--- config.mk ---
export PLATFORM = ihp-sg13g2
export DESIGN_NAME = decode_stage
export DESIGN_NICKNAME = d
export VERILOG_FILES = /design/src/rtl/decode_stage.sv
export SDC_FILE = /design/constraint.sdc
export NUM_CORES = 1
export LEC_CHECK = 0
export ABC_AREA = 0
export BUFFER_PORTS_ARGS = -buffer_cell sg13g2_buf_2
export CORE_ASPECT_RATIO = 0.5
export CORE_MARGIN = 35
export CORE_UTILIZATION = 35
export DETAILED_ROUTE_END_ITERATION = 16
export GPL_ROUTABILITY_DRIVEN = 1
export PLACE_DENSITY = 0.67
export SYNTH_ARGS = -nofsm -noshare
export SYNTH_HDL_FRONTEND = slang
export SYNTH_SLANG_ARGS = --single-unit
--- constraint.sdc ---
create_clock -name clk -period 3.2 [get_ports clk]
set_input_delay 0.16 -clock clk [delete_from_list [all_inputs] [get_ports clk]]
set_output_delay 0.16 -clock clk [all_outputs]
set_load 0.005 [all_outputs]
--- src/rtl/decode_stage.sv ---
// RV32I decode stage: one pipeline register between fetch and execute with a
// valid/ready handshake, flush, illegal-instruction detection, optional
// M-extension acceptance and a saturating illegal-instruction counter.
module decode_stage #(
   parameter int PC_W     = 32,
   parameter int ENABLE_M = 0,
   parameter int CNT_W    = 8
) (
   input  logic             clk,
   input  logic             rst,
   input  logic             flush,
   input  logic             in_valid,
   output logic             in_ready,
   input  logic [31:0]      in_inst,
   input  logic [PC_W-1:0]  in_pc,
   output logic             out_valid,
   input  logic             out_ready,
   output logic [PC_W-1:0]  out_pc,
   output logic [4:0]       out_opcode,
   output logic [2:0]       out_funct3,
   output logic             out_funct7_5,
   output logic             out_is_m,
   output logic [4:0]       out_rd,
   output logic [4:0]       out_rs1,
   output logic [4:0]       out_rs2,
   output logic             out_rd_we,
   output logic [31:0]      out_imm,
   output logic             out_illegal,
   output logic [CNT_W-1:0] ill_cnt
);

   // Major opcodes, inst[6:2] (inst[1:0] must be 2'b11 for a 32-bit encoding)
   localparam logic [4:0] OPC_LOAD   = 5'b00000;
   localparam logic [4:0] OPC_FENCE  = 5'b00011;
   localparam logic [4:0] OPC_OPIMM  = 5'b00100;
   localparam logic [4:0] OPC_AUIPC  = 5'b00101;
   localparam logic [4:0] OPC_STORE  = 5'b01000;
   localparam logic [4:0] OPC_OP     = 5'b01100;
   localparam logic [4:0] OPC_LUI    = 5'b01101;
   localparam logic [4:0] OPC_BRANCH = 5'b11000;
   localparam logic [4:0] OPC_JALR   = 5'b11001;
   localparam logic [4:0] OPC_JAL    = 5'b11011;
   localparam logic [4:0] OPC_SYSTEM = 5'b11100;

   localparam logic [2:0] IMM_NONE = 3'd0;
   localparam logic [2:0] IMM_I    = 3'd1;
   localparam logic [2:0] IMM_S    = 3'd2;
   localparam logic [2:0] IMM_B    = 3'd3;
   localparam logic [2:0] IMM_U    = 3'd4;
   localparam logic [2:0] IMM_J    = 3'd5;

   localparam logic [6:0] F7_ZERO = 7'b0000000;
   localparam logic [6:0] F7_ALT  = 7'b0100000;
   localparam logic [6:0] F7_MUL  = 7'b0000001;

   localparam logic             M_ON    = (ENABLE_M != 0);
   localparam logic [CNT_W-1:0] CNT_MAX = {CNT_W{1'b1}};
   localparam logic [CNT_W-1:0] CNT_ONE = CNT_W'(1);

   function automatic logic [31:0] imm_i(input logic [31:0] i);
      return {{20{i[31]}}, i[31:20]};
   endfunction

   function automatic logic [31:0] imm_s(input logic [31:0] i);
      return {{20{i[31]}}, i[31:25], i[11:7]};
   endfunction

   function automatic logic [31:0] imm_b(input logic [31:0] i);
      return {{19{i[31]}}, i[31], i[7], i[30:25], i[11:8], 1'b0};
   endfunction

   function automatic logic [31:0] imm_u(input logic [31:0] i);
      return {i[31:12], 12'h000};
   endfunction

   function automatic logic [31:0] imm_j(input logic [31:0] i);
      return {{11{i[31]}}, i[31], i[19:12], i[20], i[30:21], 1'b0};
   endfunction

   logic [4:0]  opc;
   logic [2:0]  f3;
   logic [6:0]  f7;
   logic        is32;
   logic        legal;
   logic        use_rd;
   logic        use_rs1;
   logic        use_rs2;
   logic        writes;
   logic        m_op;
   logic        alt_bit;
   logic [2:0]  imm_sel;
   logic [31:0] imm_raw;
   logic [4:0]  dec_rd;
   logic [4:0]  dec_rs1;
   logic [4:0]  dec_rs2;
   logic        dec_we;
   logic [31:0] dec_imm;
   logic        dec_is_m;
   logic        load;

   assign opc  = in_inst[6:2];
   assign f3   = in_inst[14:12];
   assign f7   = in_inst[31:25];
   assign is32 = (in_inst[1:0] == 2'b11);

   assign in_ready = !out_valid || out_ready;
   assign load     = in_valid && in_ready && !flush;

   // Classify the incoming word: legality, which register fields it uses, immediate format
   always_comb begin
      legal   = 1'b0;
      use_rd  = 1'b0;
      use_rs1 = 1'b0;
      use_rs2 = 1'b0;
      writes  = 1'b0;
      m_op    = 1'b0;
      alt_bit = 1'b0;
      imm_sel = IMM_NONE;
      if (is32) begin
         case (opc)
            OPC_LUI, OPC_AUIPC: begin
               legal = 1'b1; use_rd = 1'b1; writes = 1'b1; imm_sel = IMM_U;
            end
            OPC_JAL: begin
               legal = 1'b1; use_rd = 1'b1; writes = 1'b1; imm_sel = IMM_J;
            end
            OPC_JALR: begin
               legal = (f3 == 3'b000); use_rd = 1'b1; use_rs1 = 1'b1;
               writes = 1'b1; imm_sel = IMM_I;
            end
            OPC_BRANCH: begin
               legal = (f3 != 3'b010) && (f3 != 3'b011);
               use_rs1 = 1'b1; use_rs2 = 1'b1; imm_sel = IMM_B;
            end
            OPC_LOAD: begin
               case (f3)
                  3'b000, 3'b001, 3'b010, 3'b100, 3'b101: legal = 1'b1;
                  default:                                legal = 1'b0;
               endcase
               use_rd = 1'b1; use_rs1 = 1'b1; writes = 1'b1; imm_sel = IMM_I;
            end
            OPC_STORE: begin
               legal = (f3 <= 3'b010); use_rs1 = 1'b1; use_rs2 = 1'b1; imm_sel = IMM_S;
            end
            OPC_OPIMM: begin
               use_rd = 1'b1; use_rs1 = 1'b1; writes = 1'b1; imm_sel = IMM_I;
               if (f3 == 3'b001) begin
                  legal = (f7 == F7_ZERO);
               end else if (f3 == 3'b101) begin
                  legal   = (f7 == F7_ZERO) || (f7 == F7_ALT);
                  alt_bit = in_inst[30];
               end else begin
                  legal = 1'b1;
               end
            end
            OPC_OP: begin
               use_rd = 1'b1; use_rs1 = 1'b1; use_rs2 = 1'b1; writes = 1'b1;
               alt_bit = in_inst[30];
               if (f7 == F7_ZERO) begin
                  legal = 1'b1;
               end else if (f7 == F7_ALT) begin
                  // only ADD/SUB and SRL/SRA have an alternate form
                  legal = (f3 == 3'b000) || (f3 == 3'b101);
               end else if (f7 == F7_MUL) begin
                  legal = M_ON;
                  m_op  = M_ON;
               end else begin
                  legal = 1'b0;
               end
            end
            OPC_FENCE: begin
               // rd field is registered but never written
               legal = 1'b1; use_rd = 1'b1; use_rs1 = 1'b1; imm_sel = IMM_I;
            end
            OPC_SYSTEM: begin
               legal = 1'b1; use_rd = 1'b1; use_rs1 = 1'b1; writes = 1'b1; imm_sel = IMM_I;
            end
            default: begin
               legal = 1'b0;
            end
         endcase
      end else begin
         legal = 1'b0;
      end
   end

   // Build the decoded fields; illegal words keep their fields but lose imm and write enable
   always_comb begin
      case (imm_sel)
         IMM_I:   imm_raw = imm_i(in_inst);
         IMM_S:   imm_raw = imm_s(in_inst);
         IMM_B:   imm_raw = imm_b(in_inst);
         IMM_U:   imm_raw = imm_u(in_inst);
         IMM_J:   imm_raw = imm_j(in_inst);
         default: imm_raw = 32'h0000_0000;
      endcase
      dec_rd   = use_rd  ? in_inst[11:7]  : 5'd0;
      dec_rs1  = use_rs1 ? in_inst[19:15] : 5'd0;
      dec_rs2  = use_rs2 ? in_inst[24:20] : 5'd0;
      dec_imm  = legal ? imm_raw : 32'h0000_0000;
      dec_we   = legal && writes && (in_inst[11:7] != 5'd0);
      dec_is_m = legal && m_op;
   end

   // Pipeline register, handshake state and saturating illegal counter
   always_ff @(posedge clk) begin
      if (rst) begin
         out_valid    <= 1'b0;
         out_pc       <= {PC_W{1'b0}};
         out_opcode   <= 5'd0;
         out_funct3   <= 3'd0;
         out_funct7_5 <= 1'b0;
         out_is_m     <= 1'b0;
         out_rd       <= 5'd0;
         out_rs1      <= 5'd0;
         out_rs2      <= 5'd0;
         out_rd_we    <= 1'b0;
         out_imm      <= 32'h0000_0000;
         out_illegal  <= 1'b0;
         ill_cnt      <= {CNT_W{1'b0}};
      end else if (flush) begin
         out_valid <= 1'b0;
      end else if (load) begin
         out_valid    <= 1'b1;
         out_pc       <= in_pc;
         out_opcode   <= opc;
         out_funct3   <= f3;
         out_funct7_5 <= alt_bit;
         out_is_m     <= dec_is_m;
         out_rd       <= dec_rd;
         out_rs1      <= dec_rs1;
         out_rs2      <= dec_rs2;
         out_rd_we    <= dec_we;
         out_imm      <= dec_imm;
         out_illegal  <= !legal;
         if (!legal && (ill_cnt != CNT_MAX)) begin
            ill_cnt <= ill_cnt + CNT_ONE;
         end else begin
            ill_cnt <= ill_cnt;
         end
      end else if (out_ready) begin
         out_valid <= 1'b0;
      end else begin
         out_valid <= out_valid;
      end
   end

endmodule
* Yosys cells after proc, flatten, opt, wreduce, memory -nomap -nowiden
Cells that the tools add are included.
** Storage, ports and cells
- Output and inout port bits :: 101
- Bits in read-only memories :: 0
- RAM bits :: 0
- Input port bits :: 69
- Latch bits :: 0
- Memories kept :: 0
- Flip-flop bits (word level) :: 99
** Operators by class
- Bitwise gates (word level) :: 1
- Add/subtract/negate cells :: 1
- Equal/unequal tests :: 24
- Shifts and indexed selects :: 0
- Divide/modulo/power cells :: 0
- Reductions and logical operators :: 28
- Order comparisons :: 1
- $mul :: 0
- Mux-type cells :: 28
** Operators by type and width (count)
- 32-bit case mux with 5 select lines :: 1
- 32-bit two-way mux :: 1
- 5-bit equality test (second input constant) :: 4
- 1-bit two-way mux :: 19
- 8-bit OR reduction :: 2
- 5-bit by 4-bit equality test with 1-bit output (second input constant) :: 3
- 5-bit two-way mux :: 3
- 3-bit case mux with 5 select lines :: 1
- 5-bit OR reduction :: 3
- 3-bit equality test (second input constant) :: 4
- 5-bit by 3-bit equality test with 1-bit output (second input constant) :: 2
- 3-bit by 2-bit equality test with 1-bit output (second input constant) :: 3
- 9-bit OR reduction :: 1
- 8-bit by 1-bit adder with 8-bit output (second input constant) :: 1
- 8-bit inequality test (second input constant) :: 1
- 7-bit by 6-bit equality test with 1-bit output (second input constant) :: 1
- 7-bit zero test :: 1
- 1-bit case mux with 7 select lines :: 1
- 3-bit by 1-bit equality test with 1-bit output (second input constant) :: 2
- 1-bit logical AND :: 6
- 3-bit by 2-bit inequality test with 1-bit output (second input constant) :: 2
- 5-bit by 2-bit equality test with 1-bit output (second input constant) :: 1
- 5-bit zero test :: 1
- 5-bit nonzero test :: 1
- 13 further kinds :: 18

* Longest topological paths before layout
Gate-level depths: netlist of the first run.
- Depth in word-level cells :: 9
- Depth in mapped cells :: 10

* Least setup slack after synthesis of the first run
No wires, ideal clock.
- Kind :: in2reg
- Start point :: input port in_inst[12]
- End point :: register out_imm[20]
- Setup time :: 0.128 ns
- Stages on the path :: 9
- Arrival :: 1.114 ns
- Data required time :: 3.072 ns
- Slack :: 1.958 ns
- Path through :: buf_8 or3_1 a221oi_1 a221oi_1 o21ai_1 buf_4 nand4_1 buf_4 o21ai_1
** Between the ends
- Word-level cells in the longest chain between the ends :: 7
- Elaborated cells on any way between the ends :: 19
** RTL lines
- start: declaration :: line 14 : input logic [31:0] in_inst,
- 3-bit equality test / 3-bit zero test (equally long branches)
- 1-bit logical OR :: line 163 : legal = (f3 == 3'b000) || (f3 == 3'b101);
- 1-bit two-way mux :: line 161 : end else if (f7 == F7_ALT) begin
- 1-bit two-way mux :: line 159 : if (f7 == F7_ZERO) begin
- 1-bit case mux with 7 select lines (*) :: line 120 : case (opc)
- 1-bit two-way mux (*) :: line 119 : if (is32) begin
- 32-bit two-way mux (*) :: line 200 : dec_imm = legal ? imm_raw : 32'h0000_0000;
- end signal: assignment :: line 234 : out_imm <= dec_imm;
- end: declaration :: line 27 : output logic [31:0] out_imm,
Mark *: on every way between the ends. The rest lies on a longest branch, timed or not.
A chain may end at the register's enable or synchronous reset.

* Worst setup path after layout of the first run
- Start point :: input port flush
- End point :: register out_funct3[2]
** Between the ends
- Word-level cells in the longest chain between the ends :: 3
- Elaborated cells on any way between the ends :: 4
** RTL lines
- start: declaration :: line 11 : input logic flush,
- 1-bit zero test :: line 107 : assign load = in_valid && in_ready && !flush;
- 1-bit logical AND :: line 107
- 2-bit AND reduction (no source line) (*)
- end signal: assignment :: line 211 : out_funct3 <= 3'd0;
- end signal: assignment :: line 227 : out_funct3 <= f3;
- end: declaration :: line 20 : output logic [2:0] out_funct3,
Marked as above.

==> flow_summary_export.csv, run 1 <==
group,metric,value,unit
drt,drt_iter0_drc,220,
yosys,yosysWarningCount,1,
drt,vias,4635,
clock_tree,cts_root_buffer,"buf_8",
cells_and_area,fin_nets,915,
critical_path,crit_fanout,8,
power_and_ir_drop,powerDensity,257,nW/um2
floorplan,rows,29,
sta,worstMarginPinSlew,415,ps
critical_path,rr_worst_depth,8,
cells_and_area,multi_input_area,3460,um2
drt,wl_per_cell,29.2,um
sta,period_minus_slack,1770,ps
floorplan,initial_core_util,36.2,%
critical_path,cp.required,3370,ps
drt,viasPerCell,5.41,
cells_and_area,n_antenna_cell,0,
clock_tree,post_cts_resized,0,
placement,place_hpwl,20600,um
worst_hold_path,hold_depth,3,
floorplan,dieWidth,296,um
cells_and_area,syn2layout_area_growth,33.3,%
clock_tree,postCtsSetupRepairBufs,0,
sta,maxSlewViolCount,0,
yosys,seq_area_frac_synth,54.2,%
clock_tree,cts_tree,"done",
floorplan,core,24700,um2
sta,fmax,566,MHz
power_and_ir_drop,p_leak,860,nW
floorplan,die_area,54200,um2
placement,placed_area,11000,um2
sta,min_period_over_period,55.2,%
critical_path,worstSetupPathType,"input port to flip-flop",
critical_path,reg2reg_slack,1520,ps
clock_tree,clk_path_buf_depth,2,
placement,io_buffers,168,
clock_tree,cts_made_buffers,17,
sta,relSlewSlack,83.5,%
yosys,yosys_register_bits,99,
yosys,synth_compound_area_share,17.3,%
yosys,synth_xor_xnor_area_share,0,%
clock_tree,cts-htree-levels,4,
worst_hold_path,hp-class,"input port to flip-flop",
floorplan,pin_count,170,
critical_path,cp.arrival,1940,ps
yosys,syn_area_per_cell,16.2,um2
worst_hold_path,holdPathEnd,"out_pc[29]$_SDFFE_PP0P_",
sta,finalSetupViolations,0,
floorplan,taps,0,
yosys,muxShareOfSynthArea,1.22,%
sta,drv_fanout,1,
yosys,synth-simple-area-share,20.1,%
critical_path,timing.rr.end,"out_funct3[2]$_SDFFE_PP0P_",
global_routing,antenna_found_initial,0,
critical_path,r2r-start,"out_valid$_SDFFE_PP0P_",
sta,finalSetupTns,0,ps
global_routing,gr-total-overflow,0,
outcome,outcome,"finished with violations",
cells_and_area,drive_gt1_share,22.2,%
yosys,synth_comb_area_leader,"simple AND/OR/NAND/NOR gates",
drt,drc_errors,0,
cells_and_area,postLayoutCellArea,11900,um2
drt,ant_nets,0,
clock_tree,cts.clk_slew.worst_paths,30,ps
power_and_ir_drop,vdd_drop_max,15.3,mV
critical_path,critPathLaunchType,"input port",
clock_tree,clkSinkCount,99,
run,drv_cap,0,
outcome,violations,"max-fanout violations",
yosys,synthCells,553,
sta,skew,12.1,ps
global_routing,grt_pass1_vias,4666,
global_routing,grt_max_degree,17,
placement,gp_congestion,0.514,
worst_hold_path,hold_start,"in_pc[29]",
yosys,ys_types,31,
drt,wirelength,25000,um
critical_path,end_kind,"flip-flop",
sta,hold_viol,0,
cells_and_area,final-seq-area,4850,um2
floorplan,die_h,183,um
yosys,synth_area,8940,um2
global_routing,grt_pass1_wl,35500,um
drt,dr.pass1.iters,4,
sta,grt_setup_unrepaired,"false",
clock_tree,clock_latency,300,ps
sta,worst_hold_slack,28.0,ps
cells_and_area,fillers,1488,
global_routing,track_usage,5.84,%
-- cell usage after synthesis --
master / n / area (um2)
tielo: 1 / 7.26
a221oi_1: 6 / 87.1
buf_4: 13 / 189
inv_1: 17 / 92.5
or3_1: 1 / 12.7
or2_1: 3 / 27.2
buf_1: 25 / 181
nand2_2: 1 / 10.9
tiehi: 1 / 7.26
nor3_1: 8 / 72.6
dfrbpq_1: 99 / 4850
nor4_1: 2 / 21.8
nand3_1: 8 / 72.6
nand2b_1: 7 / 63.5
nand3b_1: 2 / 25.4
or4_1: 1 / 14.5
nor2b_1: 15 / 136
a22oi_1: 35 / 380
nor2_1: 36 / 261
a21o_1: 6 / 76.2
buf_8: 5 / 118
nand2_1: 121 / 878
buf_2: 4 / 36.3
nor2_2: 3 / 32.7
and4_1: 2 / 29.0
nor3_2: 1 / 16.3
mux2_1: 6 / 109
a21oi_1: 62 / 562
nand4_1: 4 / 43.5
o21ai_1: 49 / 445
and2_1: 9 / 81.6
-- final cells by class --
type	instances	share of cell area [%]
tie	100	6.09
inverter	17	0.776
clock buffer	17	6.29
sequential	99	40.7
multi-input combinational	388	29.0
timing repair buffer	223	16.5
clock inverter	13	0.594
-- metrics by stage --
step	cells	power (mW)	util, %	setup slack [ps]
after detailed placement	822	1.92	44.5	1450
after CTS	855	3.08	48.1	1350
after global routing	857	3.15	48.2	1130
final	857	3.07	48.2	1430
after floorplan	651	1.84	-	1960
after global placement	822	1.92	44.5	1460
-- placed cells by master, fill, tap and decap left out, types with 2 or more instances in the layout --
cell type      synthesis  routed
and4_1                 2       2
nor3_1                 8       8
buf_2                  4     168
nand2b_1               7       7
nor2_1                36      36
a21oi_1               62      62
a221oi_1               6       6
nor2_2                 3       3
nand3_1                8       8
tiehi                  1      99
mux2_1                 6       6
buf_1                 25      50
or2_1                  3       3
and2_1                 9       9
o21ai_1               49      49
a22oi_1               35      35
nor4_1                 2       2
inv_1                 17      30
nand2_1              121     121
dlygate4sd3_1          0       5
buf_16                 0      16
nor2b_1               15      15
nand3b_1               2       2
dfrbpq_1              99      99
nand4_1                4       4
a21o_1                 6       6
-- power breakdown --
group / switching [mW] / internal (mW)
logic: 0.116 / 0.0746
registers: 0.00899 / 1.71
clock network: 0.400 / 0.761
total: 0.525 / 2.54
-- state kept, by name, summed over array words and instances, names as in the netlist, 3 cells and up --
register	flops
out_pc	32
out_rs2	5
out_rs1	5
out_opcode	5
ill_cnt	8
out_funct3	3
out_imm	32
out_rd	5
-- logic make-up (layout without fill, tap and decap cells) --
logic type / count (synthesis) / after routing
flip-flops: 99 / 99
AO/OA/AOI/OAI: 158 / 158
buffers and inverters: 64 / 270
other: 2 / 100
multiplexers: 6 / 6
AND/OR/NAND/NOR: 224 / 224
-- how the worst max path moves through the flow --
stage / from / to / slack [ps]
finish: flush / out_funct3[2]$_SDFFE_PP0P_ / 1430
global route: flush / out_imm[29]$_SDFFE_PP0P_ / 1130
CTS: flush / out_imm[25]$_SDFFE_PP0P_ / 1350
detailed placement: out_ready / out_imm[25]$_SDFFE_PP0P_ / 1450
global placement: in_valid / out_pc[26]$_SDFFE_PP0P_ / 1460
floorplan: in_inst[12] / out_imm[20]$_SDFFE_PP0P_ / 1960
-- what timing repair did --
item,4_1_cts,5_1_grt
setup endpoints to repair,0,0
hold buffers,3,2
endpoints found under the hold margin,3,2
-- layer usage --
| metal | wire (um) | track usage, % | up-vias |
|---|---|---|---|
| Metal5 | 0 | 0 | - |
| Metal2 | 15700 | 16.6 | 2117 |
| Metal1 | - | - | 2449 |
| Metal3 | 8870 | 7.70 | 69 |
| Metal4 | 396 | 0.0548 | 0 |
-- critical path, cell delays in order --
cell	delay (ps)
dlygate4sd3_1	390
buf_2	100
nor3_1	340
buf_1	250
buf_1	190
buf_1	160
buf_1	180
nand2_1	80
a21oi_1	80
Power figures use the tool's default switching activity.
==> run 2: changes to the inputs <==
PLACE_DENSITY = 0.7   (was 0.67)
clock period = 1.5 ns   (was 3.2 ns; I/O delays follow)
==> run 2 against run 1 <==
Count of clock-buffer cells in the layout stayed put. Global-route usage increased by 0.43 points. Highest routed layer is now Metal5. The flow still finishes with violations (max-fanout violations). First-iteration DRC count increased by 31%. Cell count grew 8.3%. Critical endpoint is now ill_cnt[5]$_SDFFE_PP0P_. Hold slack got worse by 11 ps.
==> flow_summary_export.csv, run 2 (synthesis gave the netlist of run 1 again) <==
group,metric,value,unit
floorplan,core,24700,um2
sta,worstMarginPinSlew,355,ps
sta,relSlewSlack,85.9,%
outcome,outcome,"finished with violations",
global_routing,track_usage,6.27,%
placement,pre_cts_slack,38.8,ps
cells_and_area,utilization,52.6,%
cells_and_area,n_antenna_cell,0,
placement,gp_congestion,0.512,
floorplan,rows,29,
power_and_ir_drop,vdd_drop_max,6.66,mV
power_and_ir_drop,powerDensity,511,nW/um2
critical_path,critPathLaunchType,"input port",
cells_and_area,reg_top3,"out_imm: 32 flops, out_pc: 32 flops, ill_cnt: 8 flops",
cells_and_area,postLayoutCellArea,13000,um2
sta,min_period_over_period,96.0,%
clock_tree,clk_path_buf_depth,2,
cells_and_area,multi_input_area,3460,um2
drt,vias,5016,
sta,period_minus_slack,1440,ps
clock_tree,cts.clk_slew.worst_paths,30,ps
worst_hold_path,hp-class,"input port to flip-flop",
placement,io_buffers,168,
drt,viasPerCell,5.41,
clock_tree,clkSinkCount,99,
drt,drc_errors,0,
cells_and_area,fin_nets,986,
clock_tree,cts_root_buffer,"buf_8",
sta,layout_setup_ws,60.0,ps
cells_and_area,final-seq-area,4850,um2
cells_and_area,instances_no_fill,928,
critical_path,cp.arrival,1590,ps
sta,hold_viol,0,
placement,placed_area,11200,um2
sta,fmax,694,MHz
critical_path,worstSetupPathType,"input port to flip-flop",
sta,finalSetupTns,0,ps
sta,drv_fanout,1,
outcome,violations,"max-fanout violations",
drt,wl_metal4,679,um
global_routing,grt_pass1_wl,38600,um
critical_path,crit_fanout,8,
cells_and_area,fillers,1422,
floorplan,pin_count,170,
clock_tree,cts-htree-levels,4,
critical_path,cp.required,1650,ps
clock_tree,cts_tree,"done",
floorplan,taps,0,
drt,wirelength_metal2,16600,um
drt,wl_metal3,9110,um
global_routing,antenna_found_initial,0,
power_and_ir_drop,p_total,6.65,mW
drt,wl_per_cell,28.4,um
power_and_ir_drop,p_leak,815,nW
drt,ant_nets,0,
cells_and_area,drive_gt1_share,21.9,%
cells_and_area,final_cell_mix,"buf_2 (174), nand2_1 (121), dfrbpq_1 (99), tiehi (99), a21oi_1 (62)",
drt,dr.pass1.iters,4,
placement,dp_cells,835,
sta,skew,8.75,ps
cells_and_area,layout_commonest_cell,"buf_2",
run,drv_cap,0,
clock_tree,cts_made_buffers,17,
global_routing,gr-total-overflow,0,
cells_and_area,syn2layout_area_growth,45.5,%
placement,place_hpwl,20800,um
global_routing,grt_pass1_vias,5058,
sta,maxSlewViolCount,0,
critical_path,end_kind,"flip-flop",
global_routing,grt_max_degree,17,
floorplan,die_h,183,um
floorplan,dieWidth,296,um
sta,finalSetupViolations,0,
sta,grt_setup_unrepaired,"false",
sta,worst_hold_slack,16.7,ps
floorplan,initial_core_util,36.2,%
drt,drt_iter0_drc,288,
floorplan,die_area,54200,um2
clock_tree,clock_latency,300,ps
drt,wirelength,26400,um
[run 2: cell types whose count changed in the layout (fill, tap and decap cells not counted), sizes merged]
cell and delta:
dlygate4sd3 +55, buf +16
[run 2: path summary, 6_finish.rpt]
path	slack, ps	endpoint	startpoint	depth (start not counted)
setup / recovery	60	ill_cnt[5]$_SDFFE_PP0P_	in_inst[13]	9
hold reg to reg	280	out_imm[19]$_SDFFE_PP0P_	out_imm[19]$_SDFFE_PP0P_	2
hold / removal	20	out_imm[26]$_SDFFE_PP0P_	in_inst[26]	3
setup reg to reg	90	out_pc[0]$_SDFFE_PP0P_	out_valid$_SDFFE_PP0P_	8
[run 2: routing by layer]
layer,vias up,GRT usage [%],part of all wire [%]
Metal1,2595,-,-
Metal4,2,0.164,2.6
Metal3,107,7.90,35
Metal2,2312,18.2,63
Metal5,-,0,0.015
[run 2: what timing repair did]
action / in CTS / in global routing
setup buffers: 0 / 3
endpoints found under the setup margin: 0 / 32
resized for setup: 0 / 8
hold buffers: 60 / 0
endpoints found under the hold margin: 66 / 0
[run 2: critical path, cell delays in order]
cell and delay (ps):
dlygate4sd3_1 360, buf_4 100, or3_1 130, a221oi_1 200, a221oi_1 160, o21ai_1 140, buf_4 190, nand2_1 80
a221oi_1 150
[run 2: power breakdown]
group	total, mW	switching [mW]	internal, mW
Clock	2.46	0.841	1.62
Sequential	3.66	0.0199	3.64
Combinational	0.519	0.268	0.250
[run 2: area by class of cell]
cell class,instances,area share (%)
Sequential cell,99,37.3
Multi-Input combinational cell,388,26.6
Timing Repair Buffer,294,23.5
Clock buffer,17,5.76
Tie cell,100,5.58
Inverter,17,0.711
Clock inverter,13,0.544
==> run 3: changes to the inputs <==
==> constraint.sdc (replaced) <==
create_clock -name clk -period 1.5 [get_ports clk]
set_input_delay 0.075 -clock clk [delete_from_list [all_inputs] [get_ports clk]]
set_output_delay 0.075 -clock clk [all_outputs]
set_load 0.1 [all_outputs]
==> run 3 against run 2 <==
The run still ends with max-fanout violations unresolved. First-iteration DRC count shrank 10%. Clock skew grew 1.3 ps. Cell count grew 1.1%. Total power grew 2.6%. Flip-flop and latch count is the same. Clock power is essentially flat. Critical endpoint is now out_imm[24]$_SDFFE_PP0P_.
==> flow_summary_export.csv, run 3 (synthesis gave the netlist of run 1 again) <==
group,metric,value,unit
critical_path,slowest_delay,380,ps
critical_path,crit_fanout,8,
cells_and_area,instances_no_fill,938,
drt,wirelength,25800,um
sta,maxSlewViolCount,0,
critical_path,worstSetupPathType,"input port to flip-flop",
floorplan,core,24700,um2
global_routing,grt_pass1_wl,38100,um
sta,period_minus_slack,1460,ps
worst_hold_path,hp-class,"input port to flip-flop",
sta,min_period_over_period,97.3,%
cells_and_area,syn2layout_area_growth,46.9,%
cells_and_area,drive_gt1_share,22.8,%
cells_and_area,fin_nets,996,
floorplan,rows,29,
global_routing,antenna_found_initial,0,
floorplan,dieWidth,296,um
floorplan,taps,0,
run,drv_cap,0,
clock_tree,cts.clk_slew.worst_paths,30,ps
outcome,violations,"max-fanout violations",
drt,dr.pass1.iters,4,
cells_and_area,postLayoutCellArea,13100,um2
clock_tree,clkSinkCount,99,
outcome,outcome,"finished with violations",
clock_tree,cts_tree,"done",
critical_path,cp.required,1640,ps
placement,gp_congestion,0.514,
cells_and_area,reg_top3,"out_imm: 32 flops, out_pc: 32 flops, ill_cnt: 8 flops",
sta,drv_fanout,1,
sta,skew,10.0,ps
floorplan,pin_count,170,
sta,relSlewSlack,88.3,%
clock_tree,clock_latency,300,ps
global_routing,grt_pass1_vias,5121,
power_and_ir_drop,powerDensity,519,nW/um2
drt,vias,4959,
critical_path,end_kind,"flip-flop",
global_routing,gr-total-overflow,0,
cells_and_area,n_antenna_cell,0,
sta,hold_viol,0,
cells_and_area,layout_commonest_cell,"buf_2",
global_routing,track_usage,6.18,%
cells_and_area,final_cell_mix,"buf_2 (180), nand2_1 (121), tiehi (99), dfrbpq_1 (98), dlygate4sd3_1 (63)",
drt,drc_errors,0,
power_and_ir_drop,p_total,6.82,mW
sta,worstMarginPinSlew,293,ps
placement,placed_area,11200,um2
placement,dp_cells,840,
critical_path,worstPathCellList,"dlygate4sd3_1 -> buf_4 -> or3_1 -> a221oi_1 -> a221oi_1 -> o21ai_1 -> nand4_1 -> buf_4 -> buf_1 -> o21ai_1",
clock_tree,cts-htree-levels,4,
floorplan,die_area,54200,um2
clock_tree,cts_root_buffer,"buf_8",
clock_tree,cts_made_buffers,17,
placement,place_hpwl,20600,um
floorplan,die_h,183,um
placement,io_buffers,168,
global_routing,grt_max_degree,17,
clock_tree,clk_path_buf_depth,2,
sta,layout_setup_ws,39.8,ps
drt,drt_iter0_drc,258,
critical_path,cp.arrival,1610,ps
placement,pre_cts_slack,77.8,ps
sta,finalSetupViolations,0,
drt,viasPerCell,5.29,
critical_path,cpMaxStageDelayCell,"dlygate4sd3_1",
drt,ant_nets,0,
floorplan,initial_core_util,36.2,%
cells_and_area,utilization,53.1,%
critical_path,critPathLaunchType,"input port",
drt,wl_per_cell,27.6,um
power_and_ir_drop,vdd_drop_max,8.43,mV
power_and_ir_drop,p_leak,814,nW
sta,fmax,685,MHz
critical_path,reg2reg_slack,90,ps
==> run 3: path summary, 6_finish.rpt <==
check             cells past startpoint                    endpoint                   start
setup / recovery                     10    out_imm[24]$_SDFFE_PP0P_             in_inst[13]
hold / removal                        3  out_opcode[1]$_SDFFE_PP0P_              in_inst[3]
setup reg to reg                      7      out_pc[1]$_SDFFE_PP0P_  out_valid$_SDFFE_PP0P_
hold reg to reg                       2      out_rd_we$_SDFFE_PP0P_  out_rd_we$_SDFFE_PP0P_
==> run 3: timing repair <==
item                       4_1_cts  5_1_grt
setup endpoints to repair        0       43
gates resized for setup          0       16
setup buffers                    0        5
hold endpoints to repair        67        0
hold buffers                    64        0
==> run 3: routing by layer <==
layer / share of wire (%) / wire (um) / GRT usage [%] / vias up
Metal1: - / - / - / 2613
Metal2: 63 / 16200 / 17.9 / 2256
Metal4: 2.3 / 600 / 0 / 0
Metal5: 0 / 0 / 0 / -
Metal3: 35 / 9000 / 7.91 / 90
==> run 3: where the power goes <==
group	switching, mW	internal [mW]
sequential	0.0185	3.64
clock	0.815	1.62
combinational	0.466	0.253
total	1.30	5.52
==> run 3: area by class of cell <==
class	count	area (um2)
clock buffers	17	749
inverters	17	94.3
fillers	1384	11600
flip-flops and latches	99	4850
repair buffers	304	3160
tie cells	100	726
multi-input cells	388	3490
clock inverters	13	70.8
==> run 3: critical path, delay by kind of cell <==
kind / cells / cell delay (ps)
simple gates: 2 / 300
buf+inv: 4 / 680
compound gates: 4 / 550
==> run 3: per-stage QoR <==
stage	TNS, ps	hold WS, ps
after floorplan	0	134
final	0	24.3
after global routing	-19.2	27.3
after CTS	0	5.19
after global placement	0	211
after detailed placement	0	213
